===== src/rtl/uart_baud_if.sv =====
// Control and tick bundle between the UART TX/RX paths and the baud/oversample generator.
interface uart_baud_if #(
  parameter int DIV_W  = 12,
  parameter int FRAC_W = 4
);
  logic              en;
  logic              cfg_load;
  logic [DIV_W-1:0]  div_i;
  logic [FRAC_W-1:0] frac_i;
  logic              sync;
  logic              os_tick;
  logic              bit_tick;
  logic              mid_tick;
  logic              baud_clk;

  modport master (
    output en, cfg_load, div_i, frac_i, sync,
    input  os_tick, bit_tick, mid_tick, baud_clk
  );

  modport slave (
    input  en, cfg_load, div_i, frac_i, sync,
    output os_tick, bit_tick, mid_tick, baud_clk
  );
endinterface


===== src/rtl/uart_baud_gen.sv =====
// Fractional-N oversample tick generator with bit, mid-bit and legacy square-wave baud outputs.
module uart_baud_gen #(
  parameter int DIV_W    = 12,
  parameter int FRAC_W   = 4,
  parameter int OSR      = 16,
  parameter int DEF_DIV  = 325,
  parameter int DEF_FRAC = 8
) (
  input  logic        clk,
  input  logic        rst_n,
  uart_baud_if.slave  bus
);
  localparam int CNT_W = DIV_W + 1;
  localparam int OSC_W = (OSR > 2) ? $clog2(OSR) : 1;
  localparam logic [CNT_W-1:0]  CNT_RST  = CNT_W'((DEF_DIV == 0) ? 1 : DEF_DIV);
  localparam logic [OSC_W-1:0]  OS_LAST  = OSC_W'(OSR - 1);
  localparam logic [OSC_W-1:0]  OS_MID   = OSC_W'(OSR / 2 - 1);
  localparam logic [CNT_W-1:0]  CNT_ONE  = CNT_W'(1);

  logic [DIV_W-1:0]  div_a;
  logic [FRAC_W-1:0] frac_a;
  logic [FRAC_W-1:0] acc;
  logic [CNT_W-1:0]  cnt;
  logic [OSC_W-1:0]  os_cnt;

  logic [CNT_W-1:0]  div_eff;
  logic [CNT_W-1:0]  div_new_eff;
  logic [FRAC_W:0]   acc_sum;
  logic              expire;

  function automatic logic [CNT_W-1:0] eff_div(input logic [DIV_W-1:0] d);
    return (d == '0) ? CNT_ONE : {1'b0, d};
  endfunction

  always_comb begin
    div_eff     = eff_div(div_a);
    div_new_eff = eff_div(bus.div_i);
    acc_sum     = {1'b0, acc} + {1'b0, frac_a};
    expire      = (cnt == CNT_ONE);
  end

  // cnt holds the remaining cycles of the current period; a period ends when it reaches 1,
  // so loading the period length gives a tick on the period-length-th enabled edge.
  always_ff @(posedge clk or negedge rst_n) begin
    if (!rst_n) begin
      div_a        <= DIV_W'(DEF_DIV);
      frac_a       <= FRAC_W'(DEF_FRAC);
      acc          <= FRAC_W'(DEF_FRAC);
      cnt          <= CNT_RST;
      os_cnt       <= '0;
      bus.os_tick  <= 1'b0;
      bus.bit_tick <= 1'b0;
      bus.mid_tick <= 1'b0;
      bus.baud_clk <= 1'b0;
    end else begin
      bus.os_tick  <= 1'b0;
      bus.bit_tick <= 1'b0;
      bus.mid_tick <= 1'b0;
      if (bus.cfg_load) begin
        div_a  <= bus.div_i;
        frac_a <= bus.frac_i;
        acc    <= bus.frac_i;
        cnt    <= div_new_eff;
        os_cnt <= '0;
      end else if (bus.sync) begin
        acc    <= frac_a;
        cnt    <= div_eff;
        os_cnt <= '0;
      end else if (bus.en) begin
        if (expire) begin
          acc          <= acc_sum[FRAC_W-1:0];
          cnt          <= div_eff + {{DIV_W{1'b0}}, acc_sum[FRAC_W]};
          bus.os_tick  <= 1'b1;
          bus.bit_tick <= (os_cnt == OS_LAST);
          bus.mid_tick <= (os_cnt == OS_MID);
          if (os_cnt == OS_LAST) begin
            os_cnt       <= '0;
            bus.baud_clk <= ~bus.baud_clk;
          end else begin
            os_cnt <= os_cnt + 1'b1;
          end
        end else begin
          cnt <= cnt - 1'b1;
        end
      end
    end
  end
endmodule


===== src/flat_wrapper.sv =====
// flat-port wrapper written by rule: the top's interface ports become plain ports
module uart_baud_gen_flat 
#(
  parameter int DIV_W    = 12,
  parameter int FRAC_W   = 4,
  parameter int OSR      = 16,
  parameter int DEF_DIV  = 325,
  parameter int DEF_FRAC = 8
)
  (clk, rst_n, bus_en, bus_cfg_load, bus_div_i, bus_frac_i, bus_sync, bus_os_tick, bus_bit_tick, bus_mid_tick, bus_baud_clk);
  uart_baud_if #(.DIV_W(DIV_W), .FRAC_W(FRAC_W)) bus_i ();
  input  logic clk;
  input  logic rst_n;
  input wire logic [$bits(bus_i.en)-1:0] bus_en;
  input wire logic [$bits(bus_i.cfg_load)-1:0] bus_cfg_load;
  input wire logic [$bits(bus_i.div_i)-1:0] bus_div_i;
  input wire logic [$bits(bus_i.frac_i)-1:0] bus_frac_i;
  input wire logic [$bits(bus_i.sync)-1:0] bus_sync;
  output wire logic [$bits(bus_i.os_tick)-1:0] bus_os_tick;
  output wire logic [$bits(bus_i.bit_tick)-1:0] bus_bit_tick;
  output wire logic [$bits(bus_i.mid_tick)-1:0] bus_mid_tick;
  output wire logic [$bits(bus_i.baud_clk)-1:0] bus_baud_clk;
  assign bus_i.en = bus_en;
  assign bus_i.cfg_load = bus_cfg_load;
  assign bus_i.div_i = bus_div_i;
  assign bus_i.frac_i = bus_frac_i;
  assign bus_i.sync = bus_sync;
  assign bus_os_tick = bus_i.os_tick;
  assign bus_bit_tick = bus_i.bit_tick;
  assign bus_mid_tick = bus_i.mid_tick;
  assign bus_baud_clk = bus_i.baud_clk;
  uart_baud_gen #(.DIV_W(DIV_W), .FRAC_W(FRAC_W), .OSR(OSR), .DEF_DIV(DEF_DIV), .DEF_FRAC(DEF_FRAC)) u_core (.clk(clk), .rst_n(rst_n), .bus(bus_i));
endmodule

===== config.mk =====
export PLATFORM = ihp-sg13g2
export DESIGN_NAME = uart_baud_gen_flat
export DESIGN_NICKNAME = d
export VERILOG_FILES = /design/src/rtl/uart_baud_if.sv /design/src/rtl/uart_baud_gen.sv /design/src/flat_wrapper.sv
export SDC_FILE = /design/constraint.sdc
export NUM_CORES = 1
export LEC_CHECK = 0
export ABC_AREA = 1
export BUFFER_PORTS_ARGS = -buffer_cell sg13g2_buf_4
export CAP_MARGIN = 20
export CORE_AREA = 18 18 112 115
export DETAILED_ROUTE_END_ITERATION = 16
export DIE_AREA = 0 0 130 133
export PLACE_DENSITY = 0.71
export REMOVE_ABC_BUFFERS = 1
export SLEW_MARGIN = 10
export SYNTH_ARGS = -nofsm -noshare
export SYNTH_HDL_FRONTEND = slang
export SYNTH_SLANG_ARGS = --single-unit

===== constraint.sdc =====
create_clock -name clk -period 3.5 [get_ports clk]
set_input_delay 0.7 -clock clk [delete_from_list [all_inputs] [get_ports clk]]
set_output_delay 0.7 -clock clk [all_outputs]
set_load 0.005 [all_outputs]

After elaboration in Yosys (flattened, before gate mapping)
Index checks and enable logic that the tools add are counted.
Widths: inputs -> output; s select.

word-level totals
  bits in registers = 41
  input bits = 21
  output and inout bits = 4
  logic and storage cells = 52

operators by class
  add/sub/neg operators = 4
  equality and inequality tests = 3
  muxes and demuxes = 27
  bitwise operators = 3
  reductions and logical operators = 6

operators by type and width
  operator               count
  $mux 13                4
  $mux 4                 9
  $logic_not 12->1       2
  $mux 12                2
  $add 13x1->13          1
  $eq 13x1->1 const B    1
  $sub 13x1->13 const B  1
  $mux 1                 12
  $reduce_bool 3->1      2
  $add 4x4->5            1
  $reduce_and 5->1       1
  $add 4x1->4 const B    1
  $eq 4x3->1 const B     1
  $eq 4x4->1 const B     1
  $not 1->1              3
  $reduce_and 2->1       1

Depth between registers and ports, before layout
Gate-level depths: netlist of run 1.

  depth after elaboration = 7
  mapped depth = 19
  gate-level depth less buffers = 19

Worst setup path before layout of run 1
Ideal clock, no wire load.

  kind = register to register
  start point = register u_core.frac_a[0]
  end point = register u_core.cnt[11]
  setup time = 0.121 ns
  arrival time = 1.532 ns
  required time = 3.379 ns
  setup slack = 1.847 ns
  stages on the path, launching flop included = 17
  path buffers = 0
  period minus slack after synthesis = 1.653 ns
  cell sequence = dfrbpq_1 > nand2_2 > o21ai_1 > nand2_2 > nand2_2 > nand2_2 > nand2_2 > nand4_1 > nor3_2 > nand4_1 > nor3_2 > nand2_2 > nand2_1 > nand3_1 > nand2_1 > nand2_2 > a21oi_2

between the ends
  word-level cells in the longest chain between the ends = 6

RTL lines
  element                 RTL line             RTL
  start, declared         uart_baud_gen.sv:21  logic [FRAC_W-1:0] frac_a;
  start signal, assigned  uart_baud_gen.sv:47  frac_a <= FRAC_W'(DEF_FRAC);
  start signal, assigned  uart_baud_gen.sv:61  frac_a <= bus.frac_i;
  $add 4x4->5             uart_baud_gen.sv:38  acc_sum = {1'b0, acc} + {1'b0, frac_a};
  $add 13x1->13           uart_baud_gen.sv:72  cnt <= div_eff + {{DIV_W{1'b0}}, acc_sum[FRAC_W]};
  $mux 13                 uart_baud_gen.sv:70  if (expire) begin
  $mux 13                 uart_baud_gen.sv:69  end else if (bus.en) begin
  $mux 13                 uart_baud_gen.sv:65  end else if (bus.sync) begin
  $mux 13                 uart_baud_gen.sv:59  if (bus.cfg_load) begin
  end signal, assigned    uart_baud_gen.sv:63  cnt <= div_new_eff;
  end signal, assigned    uart_baud_gen.sv:67  cnt <= div_eff;
  end signal, assigned    uart_baud_gen.sv:72
  end, declared           uart_baud_gen.sv:23  logic [CNT_W-1:0] cnt;

Every way passes these cells. The select of a mux whose other input is x is not followed.
A chain may end at the register's enable or synchronous reset.

Final worst setup path of run 1
  start point = register u_core.div_a[8]
  end point = register u_core.cnt[10]

between the ends
  word-level cells in the longest chain between the ends = 7

RTL lines
  element                 RTL line             RTL
  start, declared         uart_baud_gen.sv:20  logic [DIV_W-1:0] div_a;
  start signal, assigned  uart_baud_gen.sv:46  div_a <= DIV_W'(DEF_DIV);
  start signal, assigned  uart_baud_gen.sv:60  div_a <= bus.div_i;
  $logic_not 12->1        uart_baud_gen.sv:32  return (d == '0) ? CNT_ONE : {1'b0, d};
  $mux 12 *               uart_baud_gen.sv:32
  $add 13x1->13           uart_baud_gen.sv:72
  $mux 13                 uart_baud_gen.sv:70
  $mux 13                 uart_baud_gen.sv:69
  $mux 13 *               uart_baud_gen.sv:65
  $mux 13 *               uart_baud_gen.sv:59

Every way passes the cells marked *; elsewhere a longest branch is shown, timed or not. The select of a mux whose other input is x is not followed.

==> results of run 1 <==
==> stage by stage <==
stage | setup WS, ns | utilization
6_report | 1.56 | 0.562
5_1_grt | 1.31 | 0.562
4_1_cts | 1.60 | 0.562
3_5_place_dp | 1.61 | 0.543
3_3_place_gp | 1.65 | 0.543
2_1_floorplan | 1.72 | -
==> registers in the layout, summed over array words and instances (netlist names) <==
| name | cells |
|---|---|
| u_core.bus.baud_clk | 1 |
| u_core.bus.os_tick | 1 |
| u_core.cnt | 13 |
| u_core.bus.bit_tick | 1 |
| u_core.div_a | 12 |
| u_core.acc | 4 |
| u_core.os_cnt | 4 |
| u_core.frac_a | 4 |
| u_core.bus.mid_tick | 1 |
==> logic make-up (layout without fill, tap and decap cells) <==
family / Yosys count / after routing / synth area share
buf+inv: 55 / 105 / 0.0773
simple gates: 151 / 151 / 0.294
xor+xnor: 5 / 5 / 0.0165
flops: 41 / 41 / 0.455
compound gates: 70 / 70 / 0.152
mux: 1 / 1 / 0.00453
==> final timing paths <==
| path | slack (ns) | from | depth (start not counted) | endpoint |
|---|---|---|---|---|
| worst max register to register | 1.56 | u_core.div_a[8] | 14 | u_core.cnt[10] |
| min in group asynchronous | 0.67 | rst_n | 1 | u_core.frac_a[2] |
| worst min register to register | 0.29 | u_core.bus.baud_clk | 1 | u_core.bus.baud_clk |
| worst max-delay path | 1.56 | u_core.div_a[8] | 14 | u_core.cnt[10] |
| worst min-delay path | 0.29 | u_core.bus.baud_clk | 1 | u_core.bus.baud_clk |
| max in group asynchronous | 2.23 | rst_n | 3 | u_core.div_a[6] |
==> where the power goes <==
group	internal [mW]	total (mW)	switching, mW
Sequential	0.676	0.699	0.0225
Clock	0.101	0.217	0.116
Combinational	0.0563	0.136	0.0801
Total	0.833	1.05	0.218
==> layout make-up <==
class	count	area [µm²]
fill	536	3870
multi-input combinational	227	2060
sequential	41	2010
timing repair buffer	42	479
inverter	47	258
clock buffer	9	131
clock inverter	7	38.1
==> worst reg2reg max path: stages, from the launching register on <==
cell and delay (ns):
dfrbpq_1 0.23, inv_1 0.09, nor4_1 0.12, nand3_1 0.12, nand2_1 0.08, nand4_1 0.23
nor3_2 0.19, nand4_1 0.26, inv_1 0.11, nand3_1 0.11, nand2_1 0.05, nand3_1 0.09
nand4_1 0.06, nand2b_1 0.06, nand2_1 0.03
==> cells in the final DEF (no fill, tap or decap), types with 8 or more instances in the layout <==
cell type | synthesis | routed
a21oi_1 | 24 | 24
nand4_1 | 8 | 8
buf_1 | 5 | 18
dfrbpq_1 | 41 | 41
nor3_1 | 11 | 11
nand3_1 | 19 | 19
nand2_1 | 40 | 40
buf_4 | 1 | 33
inv_1 | 46 | 53
nor2_1 | 36 | 36
o21ai_1 | 34 | 34
==> layer usage <==
layer   vias up  global-route usage  routed length [µm]
Metal5        -                   0                   0
Metal4        0             0.00139                 315
Metal3       51               0.114                3960
Metal2     1052               0.174                4040
Metal1     1203                   -                   -
==> results by group, run 1 <==
CTS
  – Maximum root-to-sink buffer count: 2
  – Post-CTS Resized: 0
  – CTS tree: built
  – Clk slew on worst S/H paths: 0.05 ns
  – CTS Root Cell: buf_4
  – Hold buffers post-CTS: 0
  – TritonCTS Buffers: 9
  – Postcts setup bufs: 0
  – H-tree depth: 3
  – Clock Sinks: 41
  – Worst skew pair latency: 0.23 ns

Timing
  – WHS: 0.288 ns
  – Period utilization: 0.555
  – Hold Fails Final Rpt: 0
  – RSZ-0062 raised after global routing: false
  – Actual slew at the worst max-slew pin: 0.274 ns
  – Final min period: 1.94 ns
  – Pins over their fanout limit: 0
  – Fmax: 0.515 GHz
  – Max-slew violation count: 0
  – TNS Setup: 0 ns
  – Setup violations, final: 0
  – Worst slew margin: 0.891
  – Clock Skews: 0.00806 ns

GRT
  – Initial antenna violation count: 0
  – Grt ovf: 0
  – First-pass GRT wire length: 13700 µm
  – Total track usage: 0.0703
  – Vias in the first global route: 2317
  – Largest net degree at the start of global routing: 9

Route
  – Drt pass-1 iters: 4
  – Routed length per placed instance: 22.3 µm
  – Wirelength, routed: 8310 µm
  – ANT nets after route: 0
  – Drt drc: 0
  – Total number of vias: 2306
  – Via density: 6.18
  – DR iter-0 viols: 117

Worst setup path
  – Slowest CP cell: nand4_1
  – Crit-path leading delay family: simple AND/OR/NAND/NOR gates
  – Crit path buffers/inverters: 2
  – Worst path max stage delay: 0.26 ns
  – Worst path arrival time: 2.06 ns
  – Startpoint Class: register
  – Crit path max fanout: 5
  – Worst path required time: 3.62 ns
  – Crit Path Category: register to register
  – Crit. End Element: register
  – CP cell instances: inv_1 > nor4_1 > nand3_1 > nand2_1 > nand4_1 > nor3_2 > nand4_1 > inv_1 > nand3_1 > nand2_1 > nand3_1 > nand4_1 > nand2b_1 > nand2_1

Final layout
  – Share of post-route cells with drive strength above 1: 0.126
  – # diodes: 0
  – Final cell count without fillers: 373
  – Area Growth Syn to Fin: 12.8%
  – Final Cell Area: 4980 µm²
  – Number of nets in the layout: 389

Synthesis
  – Ys Warns: 1
  – Synth top cells by count: inv_1 (46), dfrbpq_1 (41), nand2_1 (40)
  – Share of Yosys cell area claimed by the top area cell type: 0.455
  – Mapped Area: 4410 µm²
  – Top FF cell, synth: dfrbpq_1
  – Yosys cell types: 30
  – Mapped Cells: 323
  – Post-synthesis sequential area ratio: 0.455
  – Avg Inst Size Synth: 13.7 µm²
  – Most numerous cell in the Yosys netlist: inv_1
  – Top cells by area, synth: dfrbpq_1 (46%), o21ai_1 (7.0%), nand2_1 (6.6%)
  – FF+latch count, synth: 41
  – Synth area leader: dfrbpq_1

Run
  – Max cap viols: 0

Power
  – Total Power: 1.05 mW
  – Pwr dens: 211 nW/µm²
  – Peak supply drop: 3.36 mV
  – Leakage: 258 nW

Floorplan
  – Initial core utilization: 0.499
  – Core Area: 8850 µm²
  – Die area: 17300 µm²
  – # Taps: 0
  – Rows: 25
  – Die X: 130 µm
  – Die Y: 133 µm
  – I/O pin count: 25

Hold path
  – Min-Delay Path Class: register to register

Status
  – Status: finished, final reports clean

Placed design
  – Final GP Congestion: 0.481
  – Port-buffer cells: 24
  – Placed Area: 4810 µm²
  – Placed insts: 357
  – Detailed placer's ending HPWL: 6480 µm
(Power assumes the default switching activity.)
==> run 2, diff against run 1 <==
Clock period 3.5 ns to 2 ns, I/O delays scaled along.
==> run 2 against run 1 <==
  * Clock skew fell by 0.0034 ns
  * Maximum frequency grew 7.6%
  * Sequential share of layout area down 0.38 points
  * Wire length shrank 2.2%
  * Via count fell by 1.9%
  * Combinational power increased by 76%
  * Register-to-register slack got worse by 1.4 ns
  * Power up 74%
  * Worst setup slack worse by 1.4 ns
  * First-iteration DRC count increased by 51%
  * Sequential power is 75% higher
  * Largest cell class unchanged
==> results by group, run 2 (synthesis gave the netlist of run 1 again) <==
Worst setup path
  – Crit path max fanout: 4 (-1)
  – Startpoint Class: register
  – Worst path arrival time: 1.91 ns (-0.15 ns)
  – Crit path buffers/inverters: 1 (-1)
  – CP cell instances: nand2_2 > o21ai_1 > nand2_2 > nand2_2 > nand2_2 > nand2_2 > nand4_1 > nor3_2 > nand4_1 > buf_2 > nor3_2 > nand2_2 > nand2_1 > nand3_1 > nand2_1 > nand2_2 > a21oi_2
  – Slowest CP cell: dfrbpq_1
  – Worst path max stage delay: 0.21 ns (-0.05 ns)
  – CP most frequent cell: nand2_2
  – Crit Path Category: register to register
  – Crit. End Element: register
  – Crit-path leading delay family: simple AND/OR/NAND/NOR gates
  – Worst path required time: 2.11 ns (-1.51 ns)

Final layout
  – Max FFs per register: 13 (unchanged)
  – Most frequent cells in the layout: inv_1 (52), dfrbpq_1 (41), nand2_1 (40), nor2_1 (36), o21ai_1 (34)
  – Regs by FF count: u_core.cnt (13), u_core.div_a (12)
  – Final Util: 0.568 (+0.00533)
  – # diodes: 0 (unchanged)
  – Area Growth Syn to Fin: 13.9%
  – Most flop-heavy register: u_core.cnt
  – Final cell count without fillers: 379 (+1.6%)
  – # fillers: 519 (-3.2%)
  – Number of nets in the layout: 395 (+1.5%)
  – Most common cell after layout, fill and taps aside: inv_1
  – Share of post-route cells with drive strength above 1: 0.129 (+0.00328)

Floorplan
  – I/O pin count: 25 (unchanged)
  – Core Area: 8850 µm² (unchanged)
  – # Taps: 0 (unchanged)
  – Die area: 17300 µm² (unchanged)
  – Initial core utilization: 0.499 (unchanged)
  – Rows: 25 (unchanged)
  – Die X: 130 µm (unchanged)
  – Die Y: 133 µm (unchanged)

GRT
  – Total track usage: 0.0691 (-0.00117)
  – Largest net degree at the start of global routing: 9 (unchanged)
  – Vias in the first global route: 2273 (-1.9%)
  – First-pass GRT wire length: 13500 µm (-1.7%)
  – Initial antenna violation count: 0 (unchanged)
  – Grt ovf: 0 (unchanged)

Power
  – Pwr dens: 365 nW/µm² (+73%)
  – Peak supply drop: 3.95 mV (+18%)
  – Leakage: 259 nW (+0.46%)

Placed design
  – Port-buffer cells: 24 (unchanged)
  – Final GP Congestion: 0.491 (+2.1%)
  – Placed insts: 361 (+1.1%)
  – Detailed placer's ending HPWL: 6590 µm (+1.7%)

Status
  – Status: finished, final reports clean

Timing
  – Pins over their fanout limit: 0 (unchanged)
  – Hold Fails Final Rpt: 0 (unchanged)
  – Worst slew margin: 0.881 (-0.00976)
  – Period utilization: 0.902 (+0.347)
  – Setup violations, final: 0 (unchanged)
  – Clock Skews: 0.00470 ns (-0.00336 ns)
  – Actual slew at the worst max-slew pin: 0.298 ns (+0.0245 ns)
  – Max-slew violation count: 0 (unchanged)
  – Fmax: 0.554 GHz (+7.6%)
  – Final min period: 1.80 ns (-0.138 ns)

Route
  – Total number of vias: 2262 (-1.9%)
  – Wirelength, routed: 8130 µm (-2.2%)
  – Drt pass-1 iters: 4 (unchanged)
  – ANT nets after route: 0 (unchanged)
  – Via density: 5.97 (-3.5%)
  – Drt drc: 0 (unchanged)
  – DR iter-0 viols: 177 (+51%)
  – Routed length per placed instance: 21.4 µm (-3.7%)

CTS
  – CTS tree: built
  – CTS Root Cell: buf_4
  – H-tree depth: 3 (unchanged)
  – TritonCTS Buffers: 9 (unchanged)
  – Worst skew pair latency: 0.23 ns (about the same)
  – Clock Sinks: 41 (unchanged)
  – Maximum root-to-sink buffer count: 2 (unchanged)
  – Clk slew on worst S/H paths: 0.04 ns (about the same)

Run
  – Max cap viols: 0 (unchanged)

Hold path
  – Min-Delay Path Class: register to register
-- run 2: changes by cell type in the layout (fill, tap and decap cells not counted) --
cell	delta
buf_1	+5
buf_2	+1
inv_1	-1
inv_2	+1
-- run 2: layout make-up --
type	count	area [µm²]	area share
clock buffers	9	131	0.0260
clock inverters	7	38.1	0.00759
inverters	47	259	0.0517
multi-input cells	227	2060	0.410
flip-flops and latches	41	2010	0.400
repair buffers	48	524	0.104
-- run 2: routing by layer --
metal	vias up	GRT usage	wire length, µm
Metal1	1220	-	-
Metal2	1013	0.175	4210
Metal3	29	0.111	3740
Metal4	0	0	181
Metal5	-	0	0
-- run 2: where the power goes --
| part | internal [mW] | switching, mW |
|---|---|---|
| Sequential | 1.18 | 0.0396 |
| Clock | 0.176 | 0.195 |
| Combinational | 0.0997 | 0.140 |
-- run 2: repair_timing --
action / CTS / global route
endpoints found under the setup margin: 0 / 5
hold buffers: 0 / 0
setup buffers: 0 / 2
resized for setup: 0 / 1
-- run 2: path summary, 6_finish.rpt --
check | slack, ns | cells after the start | start | endpoint
hold reg to reg | 0.28 | 1 | u_core.bus.baud_clk | u_core.bus.baud_clk
min in group asynchronous | 0.37 | 1 | rst_n | u_core.div_a[0]
setup / recovery | 0.20 | 17 | u_core.frac_a[0] | u_core.cnt[11]
max in group asynchronous | 1.08 | 3 | rst_n | u_core.cnt[7]
setup reg to reg | 0.20 | 17 | u_core.frac_a[0] | u_core.cnt[11]
hold / removal | 0.28 | 1 | u_core.bus.baud_clk | u_core.bus.baud_clk
-- run 2: stage by stage --
stage          hold slack, ns  cell area (µm²)  power [mW]  worst slack [ns]  setup TNS [ns]
6_report                0.281             5020        1.83             0.196               0
5_1_grt                 0.302             5020        1.92          -0.00779        -0.00779
4_1_cts                 0.286             5000        1.84             0.137               0
3_5_place_dp            0.277             4840        1.47             0.187               0
3_3_place_gp            0.270             4840        1.47             0.257               0
2_1_floorplan           0.261             4330        1.38             0.346               0
==> run 3, diff against run 2 <==
Settings changed: ABC_AREA 1 to default, CORE_AREA 18 18 112 115 to 18 18 117 120, DIE_AREA 0 0 130 133 to 0 0 135 138, PLACE_DENSITY 0.71 to 0.7.
==> run 3 against run 2 <==
  * Register-to-register slack better by 0.27 ns
  * Clock power is 4% higher
  * Cell count grew 1.8%
  * Largest cell class unchanged
  * Cell area is 8.7% higher
  * Hold slack lost 0.0095 ns
  * Maximum frequency up 18%
  * First-iteration DRC count rose by 7.3%
  * Sequential share of layout area is 3.2 points lower
  * Synthesized cell count is 3.4% higher
  * Power increased by 3.0%
  * Worst setup slack improved by 0.27 ns
==> results by group, run 3 <==
Status
  – Status: finished, final reports clean

Route
  – Drt pass-1 iters: 4 (unchanged)
  – Metal4 routed WL: 600 µm (+230%)
  – Total number of vias: 2582 (+14%)
  – ANT nets after route: 0 (unchanged)
  – Wirelength, routed: 10200 µm (+26%)
  – Metal3 routed WL: 4360 µm (+17%)
  – Via density: 6.69 (+12%)
  – Metal2 WL: 5250 µm (+25%)
  – Drt drc: 0 (unchanged)
  – DR iter-0 viols: 190 (+7.3%)
  – Routed length per placed instance: 26.5 µm (+23%)

GRT
  – Total track usage: 0.0805 (+0.0114)
  – Initial antenna violation count: 0 (unchanged)
  – Vias in the first global route: 2607 (+15%)
  – First-pass GRT wire length: 16700 µm (+23%)
  – Largest net degree at the start of global routing: 9 (unchanged)
  – Grt ovf: 0 (unchanged)

Synthesis
  – Synth top cells by count: dfrbpq_1 (41), o21ai_1 (34), nor2_1 (33)
  – Compound-gate portion of the synthesized area: 0.169 (+0.0165)
  – Most numerous cell in the Yosys netlist: dfrbpq_1
  – Avg Inst Size Synth: 14.6 µm² (+6.6%)
  – Top FF cell, synth: dfrbpq_1
  – Post-synthesis sequential area ratio: 0.413 (-0.0423)
  – XOR/XNOR Fraction of Synth Area: 0.0507 (+0.0343)
  – Yosys cell types: 29 (-3.3%)
  – Mapped Cells: 334 (+3.4%)
  – Share of Yosys cell area claimed by the top area cell type: 0.413 (-0.0423)
  – Mapped Area: 4860 µm² (+10%)
  – Simple-gate portion of the synthesized area: 0.307 (+0.0126)
  – FF+latch count, synth: 41 (unchanged)
  – Ys Warns: 1 (unchanged)
  – Top cells by area, synth: dfrbpq_1 (41%), o21ai_1 (6.3%), nor2_1 (4.9%)
  – Synth area leader: dfrbpq_1
  – Mux contribution to synthesized area: 0.0224 (+0.0179)
  – Main combinational cell family by area after synthesis: simple AND/OR/NAND/NOR gates

CTS
  – Postcts setup bufs: 0 (unchanged)
  – CTS Root Cell: buf_4
  – Clk slew on worst S/H paths: 0.04 ns (about the same)
  – Hold buffers post-CTS: 0 (unchanged)
  – Clock Sinks: 41 (unchanged)
  – CTS tree: built
  – Worst skew pair latency: 0.24 ns (about the same)
  – Post-CTS Resized: 0 (unchanged)
  – Maximum root-to-sink buffer count: 2 (unchanged)
  – TritonCTS Buffers: 9 (unchanged)
  – H-tree depth: 3 (unchanged)

Floorplan
  – Die Y: 138 µm (+3.8%)
  – Core Area: 9670 µm² (+9.3%)
  – Die area: 18600 µm² (+7.8%)
  – I/O pin count: 25 (unchanged)
  – Die X: 135 µm (+3.8%)
  – Rows: 26 (+4.0%)
  – Initial core utilization: 0.503 (+0.00415)
  – # Taps: 0 (unchanged)

Final layout
  – Area Growth Syn to Fin: 12.3%
  – Most common cell after layout, fill and taps aside: dfrbpq_1
  – # fillers: 565 (+8.9%)
  – # diodes: 0 (unchanged)
  – Multi-input logic area: 2670 µm² (+29%)
  – Final Util: 0.565 (-0.00326)
  – Final cell count without fillers: 386 (+1.8%)
  – Share of post-route cells with drive strength above 1: 0.0984 (-0.0308)
  – Regs by FF count: u_core.cnt (13), u_core.div_a (12)
  – Reg area: 2010 µm² (unchanged)
  – Most flop-heavy register: u_core.cnt
  – Most frequent cells in the layout: dfrbpq_1 (41), o21ai_1 (34), nor2_1 (33), buf_4 (33), nand2_1 (29)
  – Number of nets in the layout: 402 (+1.8%)
  – Max FFs per register: 13 (unchanged)

Timing
  – Max-slew violation count: 0 (unchanged)
  – Pins over their fanout limit: 0 (unchanged)
  – Period utilization: 0.765 (-0.137)
  – Hold Fails Final Rpt: 0 (unchanged)
  – Worst slew margin: 0.847 (-0.0346)
  – RSZ-0062 raised after global routing: false
  – Clock Skews: 0.00856 ns (+0.00385 ns)
  – Setup violations, final: 0 (unchanged)
  – Final min period: 1.53 ns (-0.273 ns)
  – Fmax: 0.653 GHz (+18%)
  – TNS Setup: 0 ns (unchanged)
  – Final Worst Setup Slack: 0.470 ns (+0.273 ns)
  – Actual slew at the worst max-slew pin: 0.385 ns (+0.0867 ns)

Worst setup path
  – Crit Path Category: register to register
  – R2R Setup Slk: 0.47 ns (+0.27 ns)
  – Crit-path leading delay family: compound AO/OA/AOI/OAI gates
  – Slowest CP cell: o21ai_1
  – Worst path arrival time: 1.63 ns (-0.28 ns)
  – Crit path max fanout: 7 (+3)
  – Crit path buffers/inverters: 0 (-1)
  – Worst path required time: 2.10 ns (about the same)
  – Worst path max stage delay: 0.31 ns (+0.10 ns)
  – CP cell instances: a21o_1 > a221oi_1 > nor3_2 > o21ai_1 > or4_1 > nand4_1
  – Startpoint Class: register
  – Crit. End Element: register

Placed design
  – Placed insts: 370 (+2.5%)
  – Port-buffer cells: 24 (unchanged)
  – Final GP Congestion: 0.486 (-1.0%)
  – DP Worst Slack: 0.484 ns (+0.296 ns)
  – Detailed placer's ending HPWL: 8070 µm (+22%)

Power
  – Total Power: 1.89 mW (+3.0%)
  – Leakage: 282 nW (+9.0%)
  – Pwr dens: 346 nW/µm² (-5.3%)
  – Peak supply drop: 2.40 mV (-39%)

Hold path
  – Min-Delay Path Class: register to register

Run
  – Max cap viols: 0 (unchanged)
run 3: changes by cell type after synthesis, moves of 7 or more:
| cell | before | now |
|---|---|---|
| inv_1 | 46 | 14 |
| and2_1 | 6 | 17 |
| nand2_1 | 40 | 29 |
| a221oi_1 | 1 | 9 |
| xnor2_1 | 1 | 9 |
| nand2_2 | 7 | 0 |
| nand3_1 | 19 | 12 |
run 3: per-stage QoR:
step	hold slack, ns	cell area (µm²)
2_1_floorplan	0.249	4750
3_3_place_gp	0.262	5290
3_5_place_dp	0.267	5290
4_1_cts	0.278	5460
5_1_grt	0.292	5460
6_report	0.272	5460
run 3: cell type report:
| type | count | share of cell area |
|---|---|---|
| clock buffer | 9 | 0.0239 |
| sequential | 41 | 0.368 |
| multi-input combinational | 265 | 0.489 |
| timing repair buffer | 50 | 0.0987 |
| clock inverter | 7 | 0.00698 |
| inverter | 14 | 0.0140 |
run 3: power breakdown:
part / switching, mW / internal, mW
clock network: 0.208 / 0.176
registers: 0.0533 / 1.18
logic: 0.157 / 0.118
run 3: logic make-up (layout without fill, tap and decap cells):
| logic type | count (synthesis) | count (layout) |
|---|---|---|
| buf+inv | 28 | 80 |
| compound gates | 81 | 81 |
| mux | 6 | 6 |
| simple gates | 161 | 161 |
| xor+xnor | 17 | 17 |
| flops | 41 | 41 |
run 3: path summary, 6_finish.rpt:
check	start	to	cells past startpoint
setup / recovery	u_core.frac_a[0]	u_core.cnt[5]	6
hold / removal	u_core.os_cnt[3]	u_core.bus.mid_tick	1
setup reg to reg	u_core.frac_a[0]	u_core.cnt[5]	6
hold reg to reg	u_core.os_cnt[3]	u_core.bus.mid_tick	1
max in group asynchronous	rst_n	u_core.div_a[9]	3
min in group asynchronous	rst_n	u_core.div_a[3]	1
run 3: routing by layer:
layer / GRT usage / part of all wire
Metal2: 0.208 / 0.51
Metal4: 0.00122 / 0.059
Metal5: 0 / 0.00049
Metal3: 0.122 / 0.43
